[src/rtl/spi_dac_driver_pkg.sv]
// Shared constants, FSM encoding and frame-building helper for the Pmod DA2 SPI driver.
package spi_dac_driver_pkg;

    localparam int         DAC_FRAME_BITS = 16;
    localparam logic [3:0] DAC_CTRL_BITS  = 4'b0000;
    localparam int         SAMPLE_WIDTH   = 12;

    typedef enum logic [1:0] {
        ST_IDLE  = 2'd0,
        ST_SHIFT = 2'd1,
        ST_GAP   = 2'd2
    } state_e;

    // Two's complement input becomes offset binary by flipping the sign bit.
    function automatic logic [DAC_FRAME_BITS-1:0] make_frame(
        input logic [SAMPLE_WIDTH-1:0] sample,
        input logic                    signed_in
    );
        return {DAC_CTRL_BITS, sample[SAMPLE_WIDTH-1] ^ signed_in, sample[SAMPLE_WIDTH-2:0]};
    endfunction

endpackage

[src/rtl/spi_dac_driver_if.sv]
// Sample input and DAC-side output bundle of the SPI DAC driver.
interface spi_dac_driver_if;
    import spi_dac_driver_pkg::*;

    logic [SAMPLE_WIDTH-1:0] sample_data;
    logic                    sample_valid;
    logic                    dac_sclk;
    logic                    dac_sync_n;
    logic                    dac_din;
    logic                    busy;
    logic                    overrun;

    modport master (
        output sample_data, sample_valid,
        input  dac_sclk, dac_sync_n, dac_din, busy, overrun
    );

    modport slave (
        input  sample_data, sample_valid,
        output dac_sclk, dac_sync_n, dac_din, busy, overrun
    );

endinterface

[src/rtl/spi_dac_driver_sclk_divider.sv]
// Bit-period divider: registered SCLK level plus a tick on the last clk of each bit period.
module sclk_divider #(
    parameter int CLK_DIV = 4
) (
    input  logic clk,
    input  logic rst,
    input  logic clear_i,
    input  logic run_i,
    output logic sclk_level_o,
    output logic bit_tick_o
);

    localparam int            CW   = $clog2(CLK_DIV);
    localparam logic [CW-1:0] HALF = CW'(CLK_DIV / 2);
    localparam logic [CW-1:0] LAST = CW'(CLK_DIV - 1);

    logic [CW-1:0] div_cnt_q, div_cnt_d;
    logic          sclk_q, sclk_d;

    // SCLK is registered from the next count so it lines up with div_cnt.
    always_comb begin
        div_cnt_d = '0;
        if (run_i && !clear_i) begin
            div_cnt_d = (div_cnt_q == LAST) ? '0 : div_cnt_q + 1'b1;
        end
        sclk_d = run_i ? (div_cnt_d < HALF) : 1'b1;
    end

    always_ff @(posedge clk) begin
        if (rst) begin
            div_cnt_q <= '0;
            sclk_q    <= 1'b1;
        end else begin
            div_cnt_q <= div_cnt_d;
            sclk_q    <= sclk_d;
        end
    end

    assign sclk_level_o = sclk_q;
    assign bit_tick_o   = (div_cnt_q == LAST);

endmodule

[src/rtl/spi_dac_driver.sv]
// Serialises 12-bit samples into 16-bit SPI frames for a DAC121S101, with a one-deep holding register.
module spi_dac_driver
    import spi_dac_driver_pkg::*;
#(
    parameter int CLK_DIV     = 4,
    parameter int IDLE_CYCLES = 2,
    parameter bit SIGNED_IN   = 1'b1
) (
    input logic               clk,
    input logic               rst,
    spi_dac_driver_if.slave   dac_bus
);

    localparam int                GW       = (IDLE_CYCLES > 1) ? $clog2(IDLE_CYCLES) : 1;
    localparam logic [GW-1:0]     GAP_LAST = GW'(IDLE_CYCLES - 1);
    localparam logic [3:0]        BIT_LAST = 4'(DAC_FRAME_BITS - 1);

    state_e                    state_q, state_d;
    logic [DAC_FRAME_BITS-1:0] shift_q, shift_d;
    logic [3:0]                bit_cnt_q, bit_cnt_d;
    logic [GW-1:0]             gap_cnt_q, gap_cnt_d;
    logic [SAMPLE_WIDTH-1:0]   pend_data_q, pend_data_d;
    logic                      pend_full_q, pend_full_d;
    logic                      sync_n_q, sync_n_d;
    logic                      busy_q, busy_d;
    logic                      overrun_q, overrun_d;
    logic                      load, bypass, bit_tick, sclk_level;

    sclk_divider #(.CLK_DIV(CLK_DIV)) u_div (
        .clk          (clk),
        .rst          (rst),
        .clear_i      (load),
        .run_i        (state_d == ST_SHIFT),
        .sclk_level_o (sclk_level),
        .bit_tick_o   (bit_tick)
    );

    always_comb begin
        state_d     = state_q;
        shift_d     = shift_q;
        bit_cnt_d   = bit_cnt_q;
        gap_cnt_d   = gap_cnt_q;
        pend_data_d = pend_data_q;
        pend_full_d = pend_full_q;
        sync_n_d    = 1'b1;
        overrun_d   = 1'b0;
        load        = 1'b0;
        bypass      = 1'b0;

        case (state_q)
            ST_IDLE: begin
                if (pend_full_q || dac_bus.sample_valid) begin
                    load   = 1'b1;
                    bypass = !pend_full_q;
                end
            end
            ST_SHIFT: begin
                sync_n_d = 1'b0;
                if (bit_tick) begin
                    if (bit_cnt_q == BIT_LAST) begin
                        state_d   = ST_GAP;
                        gap_cnt_d = '0;
                        sync_n_d  = 1'b1;
                        shift_d   = '0;
                    end else begin
                        shift_d   = {shift_q[DAC_FRAME_BITS-2:0], 1'b0};
                        bit_cnt_d = bit_cnt_q + 4'd1;
                    end
                end
            end
            ST_GAP: begin
                if (gap_cnt_q == GAP_LAST) begin
                    if (pend_full_q) begin
                        load = 1'b1;
                    end else begin
                        state_d = ST_IDLE;
                    end
                end else begin
                    gap_cnt_d = gap_cnt_q + 1'b1;
                end
            end
            default: state_d = ST_IDLE;
        endcase

        if (load) begin
            shift_d     = make_frame(bypass ? dac_bus.sample_data : pend_data_q, SIGNED_IN);
            bit_cnt_d   = '0;
            sync_n_d    = 1'b0;
            state_d     = ST_SHIFT;
            pend_full_d = 1'b0;
        end

        // A sample arriving while the register is being drained simply refills it.
        if (dac_bus.sample_valid && !bypass) begin
            pend_data_d = dac_bus.sample_data;
            pend_full_d = 1'b1;
            overrun_d   = pend_full_q && !load;
        end

        busy_d = (state_d != ST_IDLE);
    end

    always_ff @(posedge clk) begin
        if (rst) begin
            state_q     <= ST_IDLE;
            shift_q     <= '0;
            bit_cnt_q   <= '0;
            gap_cnt_q   <= '0;
            pend_data_q <= '0;
            pend_full_q <= 1'b0;
            sync_n_q    <= 1'b1;
            busy_q      <= 1'b0;
            overrun_q   <= 1'b0;
        end else begin
            state_q     <= state_d;
            shift_q     <= shift_d;
            bit_cnt_q   <= bit_cnt_d;
            gap_cnt_q   <= gap_cnt_d;
            pend_data_q <= pend_data_d;
            pend_full_q <= pend_full_d;
            sync_n_q    <= sync_n_d;
            busy_q      <= busy_d;
            overrun_q   <= overrun_d;
        end
    end

    assign dac_bus.dac_sclk   = sclk_level;
    assign dac_bus.dac_sync_n = sync_n_q;
    assign dac_bus.dac_din    = shift_q[DAC_FRAME_BITS-1];
    assign dac_bus.busy       = busy_q;
    assign dac_bus.overrun    = overrun_q;

endmodule

[src/flat_wrapper.sv]
// flat-port wrapper written by rule: the top's interface ports become plain ports
module spi_dac_driver_flat import spi_dac_driver_pkg::*;
#(
    parameter int CLK_DIV     = 4,
    parameter int IDLE_CYCLES = 2,
    parameter bit SIGNED_IN   = 1'b1
)
  (clk, rst, dac_bus_sample_data, dac_bus_sample_valid, dac_bus_dac_sclk, dac_bus_dac_sync_n, dac_bus_dac_din, dac_bus_busy, dac_bus_overrun);
  spi_dac_driver_if dac_bus_i ();
  input logic clk;
  input logic rst;
  input wire logic [$bits(dac_bus_i.sample_data)-1:0] dac_bus_sample_data;
  input wire logic [$bits(dac_bus_i.sample_valid)-1:0] dac_bus_sample_valid;
  output wire logic [$bits(dac_bus_i.dac_sclk)-1:0] dac_bus_dac_sclk;
  output wire logic [$bits(dac_bus_i.dac_sync_n)-1:0] dac_bus_dac_sync_n;
  output wire logic [$bits(dac_bus_i.dac_din)-1:0] dac_bus_dac_din;
  output wire logic [$bits(dac_bus_i.busy)-1:0] dac_bus_busy;
  output wire logic [$bits(dac_bus_i.overrun)-1:0] dac_bus_overrun;
  assign dac_bus_i.sample_data = dac_bus_sample_data;
  assign dac_bus_i.sample_valid = dac_bus_sample_valid;
  assign dac_bus_dac_sclk = dac_bus_i.dac_sclk;
  assign dac_bus_dac_sync_n = dac_bus_i.dac_sync_n;
  assign dac_bus_dac_din = dac_bus_i.dac_din;
  assign dac_bus_busy = dac_bus_i.busy;
  assign dac_bus_overrun = dac_bus_i.overrun;
  spi_dac_driver #(.CLK_DIV(CLK_DIV), .IDLE_CYCLES(IDLE_CYCLES), .SIGNED_IN(SIGNED_IN)) u_core (.clk(clk), .rst(rst), .dac_bus(dac_bus_i));
endmodule
[config.mk]
export PLATFORM = asap7
export DESIGN_NAME = spi_dac_driver_flat
export DESIGN_NICKNAME = d
export VERILOG_FILES = /design/src/rtl/spi_dac_driver_pkg.sv /design/src/rtl/spi_dac_driver_if.sv /design/src/rtl/spi_dac_driver_sclk_divider.sv /design/src/rtl/spi_dac_driver.sv /design/src/flat_wrapper.sv
export SDC_FILE = /design/constraint.sdc
export NUM_CORES = 1
export LEC_CHECK = 0
export BUFFER_PORTS_ARGS = -buffer_cell BUFx2_ASAP7_75t_R
export CORE_MARGIN = 0.75
export CORE_UTILIZATION = 40
export CORNER = TC
export DETAILED_ROUTE_END_ITERATION = 10
export RECOVER_POWER = 25
export SYNTH_ARGS = -nofsm -noshare
export SYNTH_HDL_FRONTEND = slang
export SYNTH_SLANG_ARGS = --single-unit
export TNS_END_PERCENT = 1
[constraint.sdc]
# times in ps, capacitances in fF
create_clock -name clk -period 554 [get_ports clk]
set_input_delay 27.7 -clock clk [delete_from_list [all_inputs] [get_ports clk]]
set_output_delay 27.7 -clock clk [all_outputs]
set_load 2 [all_outputs]
# Word-level counts from Yosys, hierarchy flattened
# Index checks and enable logic that the tools add are counted.
# classes
add_sub_neg	3
order_cmp	1
n_eq_ne	7
muxes	29
n_bitwise	4
n_reduce_logical	20
# ops
cell	count
2-to-1 mux 12 bit	4
2-to-1 mux 16 bit	1
2-to-1 mux 1 bit	14
2-to-1 mux 2 bit	7
nonzero test 2 bit	5
case mux 2 bit (3 select lines)	1
AND reduction 3 bit	2
OR reduction 2 bit	3
adder 4 x 1 -> 4 bit (second input constant)	1
== test 2 x 1 -> 1 bit (second input constant)	2
== test 2 bit (second input constant)	2
== test 4 bit (second input constant)	1
inequality test 2 x 1 -> 1 bit (second input constant)	2
inverter 1 bit	4
case mux 1 bit (2 select lines)	2
AND reduction 2 bit	2
logical AND 1 bit	3
logical NOT 1 bit	3
adder 2 x 1 -> 2 bit (second input constant)	1
logical NOT 2 bit	1
< comparator 2 bit (second input constant)	1
adder 1 bit (second input constant)	1
logical OR 1 bit	1
# totals
register_bits	42
input_bits	15
out_inout_bits	5
elab_cells	76

# Logic depth before layout (Yosys ltp)
# Gate-level depths: netlist (run 1).
# depth
word_depth	9
mapped_depth	8

# By module
# From an unflattened synthesis (run 1), not the netlist that was laid out.
# unflattened
cells_unflattened	217
hier_area_um2	30.020
# by_module_without_submodules
mod	n_inst	cells_each	area_per_inst_um2	seq_area_each_um2
spi_dac_driver	1	204	28.227	11.372
sclk_divider	1	13	1.793	0.875

# Least setup slack after synthesis (run 1)
# OpenSTA, ideal clock, no wires.
# synth_timing
path_type	register to register
start	register u_core.state_q[1]
end	register u_core.pend_data_q[10]
arrival_ps	221.6
required_time_ps	533.8
path_slack_ps	312.3
stages_incl_launch_ff	7
n_path_buf	3
period_less_slack_ps	241.7
cell_sequence	DFFHQNx1 -> AND4x1 -> BUFx6f -> OR2x2 -> BUFx6f -> BUFx3 -> OA211x2
# synth_between
elab_chain_cells	4
# synth_rtl
element	line	rtl
start: declaration	spi_dac_driver.sv:18	state_e state_q, state_d;
start signal: assignment	spi_dac_driver.sv:115	state_q <= state_d;
logical NOT 2 bit	spi_dac_driver.sv:50	case (state_q)
2-to-1 mux 1 bit	spi_dac_driver.sv:50	
logical NOT 1 bit	spi_dac_driver.sv:94	if (dac_bus.sample_valid && !bypass) begin
logical AND 1 bit	spi_dac_driver.sv:94	
end signal: assignment	spi_dac_driver.sv:119	pend_data_q <= pend_data_d;
end: declaration	spi_dac_driver.sv:22	logic [SAMPLE_WIDTH-1:0] pend_data_q, pend_data_d;
# No other way between the ends.
# A chain may end at the register's enable or synchronous reset.

# Worst setup path in the final report (run 1)
# layout_timing
start	register u_core.state_q[0]
end	register u_core.pend_data_q[7]
# Same word-level chain as after synthesis.

==> results.txt, run 1 <==
- Relative slew margins: 0.454
- Post-route worst hold slack: about 6.5 ps
- Post-Syn Area per Cell: 0.134 um2
* DIE WIDTH: 10.0 um
* Cells after Synth: approximately 220
- Startpoint of the worst register-to-register path: u_core.state_q[0]$_SDFF_PP0_
- Setup Skew: between 5 and 6 ps
* Hold Fails Final Rpt: 0
* Number of ports placed on the die boundary: 20
- Cell type with the highest aggregate area in the netlist: DFFHQNx1_ASAP7_75t_R
- Number of logic stages on the critical path including buffering: 3
- Layout overhead on the synthesized area: 12.4%
* Antenna Diode Count: 0
* Combined global-route utilization of all metal layers: 0.0606
- Most frequently used flop master after synthesis: DFFHQNx1_ASAP7_75t_R
- Routed WL: 461 um
* Leakage power of the design: 26.9 nW
- Adding up every negative setup slack in the final design gives 0 ps.
- The most critical setup path has its endpoint at u_core.pend_data_q[7]$_SDFFE_PP0P_.
- In this run the worst path has a maximum fanout of 25.
* Height of the die: around 10 um
* Critical path endpoint category: flop
- The clock tree synthesis step divided the H-tree into 2 levels.
- Initial cell density of the core: 0.409
- FF+latch area: 12.2 um2
- Worst path required time: 595 ps
- For the worst setup path, the data arrival time is 365 ps.
- Counting flops and latches in the post-synthesis netlist gives 42.
- Via density per instance: 6.19
- Counting flops with an async set or reset pin after synthesis yields a share of 0.
* Capturing point of the worst reg2reg path: u_core.pend_data_q[7]$_SDFFE_PP0P_
- HPWL Detailed: about 300 um
* Routed wire length per instance: 1.50 um
* F_max: 3090 MHz
* Drc violations: 0
- Pin count of the biggest net entering global routing: 29
- Number of global-route vias before repair: 1725
* Peak per-stage delay on the critical path: ~96 ps
- Number of rows created at floorplan: 31
* Min cycle time layout: 324 ps
- Setup violations remaining at the end of the flow were counted as 0.
* Dominant cell by count in the synthesized netlist: DFFHQNx1_ASAP7_75t_R
- Synthesized netlist net count: 232
- The finished layout holds 307 standard cells, fillers aside.
* Post-Synthesis Cell Area: around 29 um2
- In the final layout, the multi-input gates occupy 13.6 um2.
* Cell Count Post-Placement: about 290
* Max-slew violation total from the final report: 0
* Slew at the pin with the worst max-slew slack: around 170 ps
* Unrepaired setup endpoints after global routing: false
- At the placement stage, the worst setup path has a slack of 233 ps.
- Clock-pin slew of the registers on the worst-case setup and hold paths: 39 ps
* Count of buffer and inverter cells on the critical path: 0
* Initial drt markers: 51
- The setup path with the least slack is of type flop to flop.
- IR analysis of the VDD net gives a maximum drop of 1.31 mV.
- Floorplan core area: 71.0 um2
* Count of antenna-violating nets left after detailed routing: 0
- Yosys top cell area share: 0.422
- For this run, the number of Yosys warnings is 1.
- Cell-by-cell trace of the critical path: AND4x1, OR2x2, OA211x2
- Gate family responsible for the most delay along the worst path: simple AND/OR/NAND/NOR gates
- The number of different library cells used by synthesis comes to 27.
* Fraction of layout cells with a size suffix above 1: 0.396
- Run status: completed
- In the final design database the tool counted 260 nets.
- The tree is rooted in a BUFx2_ASAP7_75t_R.
- Class of the tightest hold or removal check: primary input to flop
- Gates resized during post-CTS repair numbered 0.
- Setup slack closes at 230 ps.
* Startpoint types: flop
* Cell area power density: around 5600 nW/um2
- The first detailed-routing pass ran for 3 iterations.
- Total non-filler cell area in the finished layout: between 30 and 40 um2
- The first global-routing pass estimated 764 um of wire.
- Of the synthesized area, sequential elements account for 0.422.
- After global routing the overflow that remains totals 0.
- Of the available clock period, the critical path in the final layout requires 0.584.
- The layout has 365 filler cells.
* Via Count: 1901
- The placed instances occupy a cell area of 30.8 um2.
* Count of input and output buffers: 19
- Counting the buffers created by CTS gives 5.
- Count of max-cap constraint violations: 0
- Clock tree from TritonCTS: done
- Critical Path Source: u_core.state_q[0]$_SDFF_PP0_
* Routability cong.: 0.526
* Cell depth of the worst flop-to-flop path: 3
* Maximum clock insertion buffer count: 2
* Total setup buffers inserted after CTS: 0
- Cell at the slowest stage of the critical path: AND4x1_ASAP7_75t_R
- Ranked by instance count, the synthesized netlist is headed by 42 x DFFHQNx1_ASAP7_75t_R, 39 x INVx1_ASAP7_75t_R, 17 x NAND2x1_ASAP7_75t_R.
- The clock reaches the later pin of the worst-skew pair after 55 ps.
- Yosys attributes the largest share of cell area to DFFHQNx1_ASAP7_75t_R 42%, OA211x2_ASAP7_75t_R 6.0%, INVx1_ASAP7_75t_R 5.9%.
- Number of sinks on the clock net: 42
* Die Footprint: 100 um2
- For flop-to-flop paths, the worst setup slack is 230 ps.
==> routing by layer <==
metal  track usage  wire length [um]  vias to the layer above
M6               0                 0                        0
M4          0.0217                28                       19
M5          0.0200                14                        0
M2           0.132               191                     1004
M7               0                 0                        -
M3           0.121               227                       72
M1               -                 -                      806
==> cell type report <==
class / count / area share
clock buffers: 7 / 0.0237
inverters: 39 / 0.0523
multi-input cells: 123 / 0.418
flip-flops and latches: 42 / 0.375
well taps: 62 / 0.0554
repair buffers: 34 / 0.0759
==> cells by family (layout without fill, tap and decap cells) <==
| family | Yosys count | in the layout | share of synthesized area |
|---|---|---|---|
| AND/OR/NAND/NOR | 67 | 67 | 0.212 |
| AO/OA/AOI/OAI | 54 | 54 | 0.246 |
| buffers and inverters | 52 | 80 | 0.109 |
| flip-flops | 42 | 42 | 0.422 |
| XOR/XNOR | 2 | 2 | 0.0110 |
==> tightest hold or removal path: cells and delay by family <==
| family | cells | cell delay (ps) |
|---|---|---|
| buffers and inverters | 2 | 35 |
| and+or+nand+nor | 1 | 18 |
==> registers in the layout (all words and copies together) (netlist names) <==
signal                     count
u_core.dac_bus.dac_sync_n      1
u_core.shift_q                16
u_core.bit_cnt_q               4
u_core.pend_full_q             1
u_core.dac_bus.overrun         1
u_core.u_div.div_cnt_q         2
u_core.dac_bus.busy            1
u_core.gap_cnt_q               1
u_core.state_q                 2
u_core.pend_data_q            12
u_core.u_div.sclk_level_o      1
==> worst min path at each step <==
stage | from | to | slack [ps] | depth (start not counted)
2_1_floorplan | rst | u_core.pend_full_q$_SDFFE_PP0P_ | 24 | 1
3_3_place_gp | rst | u_core.pend_full_q$_SDFFE_PP0P_ | 48 | 2
3_5_place_dp | rst | u_core.pend_full_q$_SDFFE_PP0P_ | 48 | 2
4_1_cts | dac_bus_sample_data[11] | u_core.pend_data_q[11]$_SDFFE_PP0P_ | 0.7 | 2
5_1_grt | dac_bus_sample_valid | u_core.dac_bus.overrun$_SDFF_PP0_ | 3 | 3
6_report | dac_bus_sample_valid | u_core.dac_bus.overrun$_SDFF_PP0_ | 7 | 3
==> repair_timing <==
action,CTS,global route
hold buffers,9,6
hold endpoints to repair,8,6
setup endpoints to repair,0,0
==> power by group <==
| group | internal (W) | total (W) | switching, W |
|---|---|---|---|
| Sequential | 0.0000968 | 0.000100 | 0.00000347 |
| Clock | 0.0000243 | 0.0000527 | 0.0000283 |
| Combinational | 0.0000156 | 0.0000311 | 0.0000154 |
==> per-stage QoR <==
step | power, W | utilization
CTS | 0.000184 | 0.454
floorplan | 0.000131 | -
detailed placement | 0.000134 | 0.434
global placement | 0.000133 | 0.434
finish | 0.000184 | 0.460
global route | 0.000190 | 0.460
==> layout by cell type, fill, tap and decap left out, types with 4 or more instances in the layout <==
| cell | instances |
|---|---|
| OA31x2_ASAP7_75t_R | 5 |
| AO222x2_ASAP7_75t_R | 6 |
| AND2x2_ASAP7_75t_R | 11 |
| BUFx2_ASAP7_75t_R | 39 |
| OA211x2_ASAP7_75t_R | 15 |
| INVx1_ASAP7_75t_R | 39 |
| OA21x2_ASAP7_75t_R | 9 |
| OR2x2_ASAP7_75t_R | 7 |
| AO22x1_ASAP7_75t_R | 5 |
| AOI22x1_ASAP7_75t_R | 4 |
| AND4x1_ASAP7_75t_R | 14 |
| NAND2x1_ASAP7_75t_R | 17 |
| AND3x1_ASAP7_75t_R | 6 |
| AO21x1_ASAP7_75t_R | 4 |
| OR3x1_ASAP7_75t_R | 5 |
| DFFHQNx1_ASAP7_75t_R | 42 |
| OR4x1_ASAP7_75t_R | 4 |
Power figures use the tool's default switching activity.
==> run 2: changes to the inputs <==
- clock period: 554 -> 310 ps (I/O delays scaled with it)
==> run 2 against run 1 <==
Compared with the run above:
- sequential share of layout area fell by 0.56 points
- routed wire length grew 2.2%
- utilization rose by 0.70 points
- critical endpoint is now u_core.shift_q[7]$_SDFFE_PP0P_
- maximum frequency increased by 24%
- setup slack got worse by 180 ps
- hold slack got worse by 1.7 ps
- non-clock buffer count increased by 8
==> results.txt, run 2 (synthesis gave the netlist of run 1 again) <==
- Run status: completed
- Worst path required time: 353 ps (-242 ps)
* HPWL Detailed: 310 um (+1.6%)
- The worst hold path belongs to the class primary input to flop.
- M3 layer wire length in the routed design: 229 um (+0.88%)
- Max-slew violation total from the final report: 0 (unchanged)
- The wire length per cell came to 1.50 um (-0.43%).
- Clock-pin slew of the registers on the worst-case setup and hold paths: 39 ps (about the same)
* Peak per-stage delay on the critical path: 80 ps (-16 ps)
* Worst vdd rail ir drop: 2.21 mV (+69%)
- Registers with the highest flip-flop counts: u_core.shift_q x16, u_core.pend_data_q x12, u_core.bit_cnt_q x4
* Initial cell density of the core: 0.409 (unchanged)
- Leaving out fill and tap cells, the most frequent cells in the layout are 42 x BUFx2_ASAP7_75t_R, 42 x DFFHQNx1_ASAP7_75t_R, 39 x INVx1_ASAP7_75t_R, 17 x NAND2x1_ASAP7_75t_R, 15 x OA211x2_ASAP7_75t_R.
- Via density per instance: 6.46 (+4.3%)
- Number of ports placed on the die boundary: 20 (unchanged)
* Post-route setup TNS: 0 ps (unchanged)
- Post-Place Worst Slack: 53.8 ps (-179 ps)
- Portion of total power attributed to the clock network: 0.239 (-0.047)
- The sink count of the clock tree is 42 (unchanged).
- The switching portion of total power was 0.274 (+0.0173).
- Flip-flop count of the largest register, all copies and words added: 16 (unchanged)
- Height of the die: 10.0 um (unchanged)
* Total grt overflow: 0 (unchanged)
- Cell at the slowest stage of the critical path: DFFHQNx1_ASAP7_75t_R
- Startpoint types: flop
* Maximum clock insertion buffer count: 2 (unchanged)
- The core region area came to 71.0 um2 (unchanged).
- Walking the worst path, the cells encountered are INVx1, OR3x1, BUFx6f, AND4x1, OA31x2.
* Via Count: 2035 (+7.0%)
* Sequential cell fraction of total power: 0.575 (+0.030)
- Hold Fails Final Rpt: 0 (unchanged)
- The setup slack after layout was 48.6 ps (-182 ps).
- Count of max-cap constraint violations: 0 (unchanged)
- The number of violations reported at the end of detailed-routing iteration 0 was 44 (-14%).
- Unrepaired setup endpoints after global routing: false
- M2 Track Usage GR: 0.143 (+0.0108)
- Relative slew margins: 0.638 (+0.184)
- Cell area power density: 9400 nW/um2 (+67%)
* Critical path endpoint category: flop
- Min cycle time layout: 261 ps (-62.2 ps)
* Combined global-route utilization of all metal layers: 0.0617 (+0.00107)
- The logic gate share of total power came to 0.186 (+0.017).
- Number of setup violations in the final report: 0 (unchanged)
* Clock insertion delay at the later pin of the skew report: 54 ps (-2 ps)
- The via count of the first global-routing pass is 1843 (+6.8%).
* Count of input and output buffers: 19 (unchanged)
* Sw power: 0.0000854 W (+81%)
* Busiest metal layer after global routing: M2
* Count of buffer and inverter cells on the critical path: 2 (+2)
- Register with the highest flop count: u_core.shift_q
- The leakage power summed over all cells came to 27.7 nW (+2.9%).
- Layout overhead on the synthesized area: 14.1%
- The wire length reported by the detailed router came to 471 um (+2.2%).
- Fraction of layout cells with a size suffix above 1: 0.415 (+0.0191)
- The total CTS buffers is 5 (unchanged).
- The kind of cell with the highest combined delay along the critical path is flip-flops.
- Post-route M2 wirelength: 191 um (unchanged)
- Start-to-end type of the worst setup path: flop to flop
- F_max: 3830 MHz (+24%)
* Post-route worst hold slack: 4.88 ps (-1.65 ps)
- Wire length of the first global-routing pass: 787 um (+3.0%)
- The DRC violation count after routing is 0 (unchanged).
- The arrival time at the worst endpoint came to 305 ps (-60 ps).
* CTS Root Buffer Type: BUFx2_ASAP7_75t_R
- Placed instance area: 31.3 um2 (+1.6%)
- TritonCTS built the clock tree.
- Period utilisation layout: 0.843 (+0.259)
- The width of the die was 10.0 um (unchanged).
* Slew at the pin with the worst max-slew slack: 116 ps (-58.8 ps)
- Number of rows created at floorplan: 31 (unchanged)
- Global routing M4 resource utilization: 0.0204 (-0.00123)
* GR M3 Demand/Resource: 0.119 (-0.00220)
* M4 wirelength from detailed routing: 37 um (+32%)
- Setup Skew: 5.07 ps (-0.639 ps)
* Number of H-tree levels: 2 (unchanged)
* Total Nets Final: 268 (+3.1%)
* Cell depth of the worst flop-to-flop path: 5 (+2)
- The cell internal power dissipation was 0.000226 W (+66%).
- Cell depth of the worst min-delay path: 3 (unchanged)
* Total non-filler cell area in the finished layout: 33.1 um2 (+1.5%)
* Max FO, Critical Path: 16 (-36%)
- Pin count of the biggest net entering global routing: 26 (-10%)
* Pre-Repair DR Iteration Count: 2 (-1)
- The total inserted antenna cells was 0 (unchanged).
- Routability cong.: 0.532 (+1.2%)
- The die footprint came to 100 um2 (unchanged).
- Count of antenna-violating nets left after detailed routing: 0 (unchanged)
- The instance count on the critical path is 5 (+2).
- The post-CTS setup buffer count came to 0 (unchanged).
==> run 2: changes by cell type in the layout (fill, tap and decap cells not counted) <==
cell,before,now
BUFx3_ASAP7_75t_R,0,4
BUFx10_ASAP7_75t_R,2,0
INVx3_ASAP7_75t_R,0,1
BUFx4f_ASAP7_75t_R,0,1
BUFx2_ASAP7_75t_R,39,42
BUFx6f_ASAP7_75t_R,0,1
==> run 2: path summary, 6_finish.rpt <==
kind / start / end / slack, ps
max: u_core.state_q[1]$_SDFF_PP0_ / u_core.shift_q[7]$_SDFFE_PP0P_ / 49
min: dac_bus_sample_data[2] / u_core.pend_data_q[2]$_SDFFE_PP0P_ / 5
min reg2reg: u_core.bit_cnt_q[3]$_SDFFE_PP0P_ / u_core.bit_cnt_q[3]$_SDFFE_PP0P_ / 57
max reg2reg: u_core.state_q[1]$_SDFF_PP0_ / u_core.shift_q[7]$_SDFFE_PP0P_ / 49
==> run 2: metal layers <==
layer  up-vias  part of all wire
M1         822                 -
M3         101              0.49
M2        1095              0.41
M5           0             0.025
M6           0                 0
M7           -                 0
M4          17             0.079
==> run 2: repair_timing <==
item,CTS,global route
hold buffers,18,0
hold endpoints to repair,18,0
resized for setup,0,0
==> run 2: power by group through the flow <==
| stage | logic [W] | registers [W] | clock network [W] |
|---|---|---|---|
| after floorplan | 0.0000499 | 0.000185 | 0 |
| after global placement | 0.0000539 | 0.000186 | 0 |
| after detailed placement | 0.0000537 | 0.000186 | 0 |
| after CTS | 0.0000579 | 0.000179 | 0.0000763 |
| after global routing | 0.0000611 | 0.000180 | 0.0000805 |
| final | 0.0000579 | 0.000179 | 0.0000746 |
==> run 2: through the flow <==
| step | std cells | power [W] | util |
|---|---|---|---|
| finish | 315 | 0.000312 | 0.467 |
| global route | 315 | 0.000321 | 0.467 |
| CTS | 315 | 0.000313 | 0.467 |
| detailed placement | 290 | 0.000240 | 0.441 |
| global placement | 290 | 0.000240 | 0.441 |
| floorplan | 217 | 0.000235 | - |
==> run 2: area by class of cell <==
cell class	count	area, um2
clock buffers	6	0.481
inverters	39	1.71
fillers	353	37.8
multi-input cells	123	13.6
repair buffers	42	3.19
well taps	62	1.81
clock inverters	1	0.0729
flip-flops and latches	42	12.2
==> run 2: worst min-delay path, stage by stage <==
cell	delay [ps]
BUFx2_ASAP7_75t_R	15
BUFx2_ASAP7_75t_R	18
OA211x2_ASAP7_75t_R	30
==> run 3: changes to the inputs <==
- clock period: 310 -> 249 ps (I/O delays scaled with it)
==> run 3 against run 2 <==
Compared with the run above:
- sequential share of layout area decreased by 1.9 points
- critical path depth stayed put
- utilization is 2.7 points higher
- sequential cell count unchanged
- die area unchanged
- setup slack lost 41 ps
- routed wire length is 2.8% higher
- hold slack gained 1.9 ps
- highest routed layer unchanged
==> results.txt, run 3 (synthesis gave the netlist of run 1 again) <==
- The fraction of M3 tracks used by global routing was 0.121 (+0.00157).
- The post-route non-filler standard cell count came to 337 (+7.0%).
* Max-slew violation total from the final report: 0 (unchanged)
- Flop2flop setup slack: 7 ps (-41 ps)
* Cell depth of the worst flop-to-flop path: 5 (unchanged)
* Number of setup violations in the final report: 0 (unchanged)
- The placement row count was 31 (unchanged).
- Register with the highest flop count: u_core.shift_q
- Clock insertion delay at the later pin of the skew report: 56 ps (+2 ps)
- Routed WL: 484 um (+2.8%)
- Total grt overflow: 0 (unchanged)
- The switching power of the nets came to 0.000113 W (+32%).
- The count of final hold-check violations came to 0 (unchanged).
- The net total in the final layout was 289 (+7.8%).
- The number of violations reported at the end of detailed-routing iteration 0 was 61 (+39%).
* Maximum clock insertion buffer count: 2 (unchanged)
- Relative to the synthesized area, the layout overhead comes to 20.6%.
- Via Count: 2056 (+1.0%)
- Clock tree from TritonCTS: done
- Post-route setup TNS: 0 ps (unchanged)
* Class of the tightest hold or removal check: primary input to flop
* Combined global-route utilization of all metal layers: 0.0625 (+0.000854)
* M2 Track Usage GR: 0.146 (+0.00284)
- Capturing point of the worst reg2reg path: u_core.shift_q[9]$_SDFFE_PP0P_
- Sequential cell fraction of total power: 0.555 (-0.020)
* Most frequent standard cell in the layout excluding fill and tap cells: BUFx2_ASAP7_75t_R
- Capturing instance or port of the critical path: u_core.shift_q[9]$_SDFFE_PP0P_
- The largest registers in the layout are u_core.shift_q x16, u_core.pend_data_q x12, u_core.bit_cnt_q x4.
* Min cycle time layout: 242 ps (-19.6 ps)
- DIE WIDTH: 10.0 um (unchanged)
- The sink count of the clock tree came to 42 (unchanged).
* Startpoint of the worst register-to-register path: u_core.state_q[0]$_SDFF_PP0_
* Unrepaired setup endpoints after global routing: false
* Routability cong.: 0.529 (-0.53%)
- Run status: completed
- The tree is rooted in a BUFx2_ASAP7_75t_R.
- The switching portion of total power was 0.281 (+0.00665).
* Count of input and output buffers: 19 (unchanged)
* Portion of total power attributed to the clock network: 0.248 (+0.009)
* Count of filler cells inserted in the layout: 349 (-1.1%)
- The cell internal power dissipation came to 0.000289 W (+28%).
- The mean number of vias per cell came to 6.10 (-5.6%).
* Post-route worst hold slack: 6.74 ps (+1.86 ps)
- Drc violations: 0 (unchanged)
- Cell Count Post-Placement: 298 (+2.8%)
- In the layout the commonest cells are 55 x BUFx2_ASAP7_75t_R, 40 x DFFHQNx1_ASAP7_75t_R, 38 x INVx1_ASAP7_75t_R, 17 x NAND2x1_ASAP7_75t_R, 15 x OA211x2_ASAP7_75t_R.
* Number of ports placed on the die boundary: 20 (unchanged)
- Number of global-route vias before repair: 1923 (+4.3%)
- The clock transition at the registers of the reported paths was 40 ps (about the same).
- The total CTS buffers came to 5 (unchanged).
- Slew at the pin with the worst max-slew slack: 63.3 ps (-52.6 ps)
* Setup Skew: 5.15 ps (+0.0807 ps)
* Height of the die: 10.0 um (unchanged)
- Critical path endpoint category: flop
* Cell area power density: 11500 nW/um2 (+22%)
- Leakage power of the design: 30.4 nW (+9.7%)
- The die footprint is 100 um2 (unchanged).
- Wire length of the first global-routing pass: 809 um (+2.8%)
- In this run the most used layer during global routing was M2.
* Count of max-cap constraint violations: 0 (unchanged)
* Relative slew margins: 0.802 (+0.164)
- Period utilisation layout: 0.971 (+0.128)
- The critical path starts at u_core.state_q[0]$_SDFF_PP0_.
* Comb pwr share: 0.197 (+0.011)
- The final HPWL from detailed placement is 331 um (+6.7%).
- Worst path required time: 293 ps (-60 ps)
- Pre-Repair DR Iteration Count: 2 (unchanged)
- Global routing M4 resource utilization: 0.0204 (unchanged)
- The number of nets with antenna violations after detailed routing was 0 (unchanged).
- The maximum number of pins on one net before global-route repair is 26 (unchanged).
* Number of H-tree levels: 2 (unchanged)
- Max FO, Critical Path: 16 (unchanged)
- The core region area was 71.0 um2 (unchanged).
- The ratio of cells with drive above 1 in the final layout was 0.473 (+0.0577).
- Antenna Diode Count: 0 (unchanged)
* Routed wire length per instance: 1.44 um (-3.9%)
* F_max: 4140 MHz (+8.1%)
- Initial cell density of the core: 0.409 (unchanged)
- Startpoint types: flop
* Worst vdd rail ir drop: 2.69 mV (+22%)
- Arrival time at the worst endpoint: 286 ps (-19 ps)
- The number of flip-flops in the largest register came to 16 (unchanged).
* Start-to-end type of the worst setup path: flop to flop
==> run 3: cell types whose count changed in the layout (fill, tap and decap cells not counted), sizes merged <==
| cell | previous run | this run |
|---|---|---|
| BUF | 48 | 69 |
| INV | 40 | 41 |
==> run 3: stage by stage <==
stage                     worst slack (ps)  power [W]  cell area (um2)  utilization
after global placement                10.4   0.000302             32.1        0.452
after floorplan                       7.25   0.000293             29.0            -
after detailed placement              6.06   0.000302             32.1        0.452
after CTS                            0.986   0.000401             34.5        0.486
final                                 7.23   0.000402             35.0        0.494
after global routing                  1.61   0.000414             35.0        0.494
==> run 3: how the worst min path moves through the flow <==
stage,startpoint,end,depth (start not counted)
6_report,dac_bus_sample_valid,u_core.dac_bus.overrun$_SDFF_PP0_,4
5_1_grt,dac_bus_sample_valid,u_core.dac_bus.overrun$_SDFF_PP0_,4
4_1_cts,dac_bus_sample_data[1],u_core.pend_data_q[1]$_SDFFE_PP0P_,3
3_5_place_dp,rst,u_core.pend_full_q$_SDFFE_PP0P_,2
3_3_place_gp,rst,u_core.pend_full_q$_SDFFE_PP0P_,2
2_1_floorplan,rst,u_core.pend_full_q$_SDFFE_PP0P_,1
==> run 3: power by group through the flow <==
stage                     Combinational (W)  Sequential [W]  Clock [W]
after floorplan                   0.0000621        0.000230          0
after global placement            0.0000703        0.000232          0
after detailed placement          0.0000702        0.000232          0
after CTS                         0.0000769        0.000223   0.000101
after global routing              0.0000836        0.000224   0.000107
final                             0.0000791        0.000223  0.0000994
==> run 3: worst max-delay path, stage by stage, from the launching register on <==
cell and delay [ps]:
DFFHQNx2_ASAP7_75t_R 83, NAND2x1_ASAP7_75t_R 28, AO21x1_ASAP7_75t_R 25, BUFx6f_ASAP7_75t_R 26
AND4x1_ASAP7_75t_R 34, OA31x2_ASAP7_75t_R 29
==> run 3: metal layers <==
layer | share of wire | wire length (um)
M2 | 0.42 | 205
M3 | 0.48 | 231
M4 | 0.068 | 33
M5 | 0.027 | 13
M6 | 0 | 0
M7 | 0 | 0
==> run 3: what timing repair did <==
item	CTS	global route
setup endpoints to repair	0	14
gates resized for setup	0	3
setup buffers	0	1
hold buffers	24	6
endpoints found under the hold margin	20	6
==> run 3: cell type report <==
class / instances / area (um2) / share of cell area
clock inverter: 2 / 0.146 / 0.00416
sequential: 42 / 12.3 / 0.351
inverter: 39 / 1.72 / 0.0491
timing repair buffer: 63 / 4.96 / 0.142
multi-input combinational: 123 / 13.6 / 0.389
clock buffer: 6 / 0.481 / 0.0137
tap: 62 / 1.81 / 0.0516
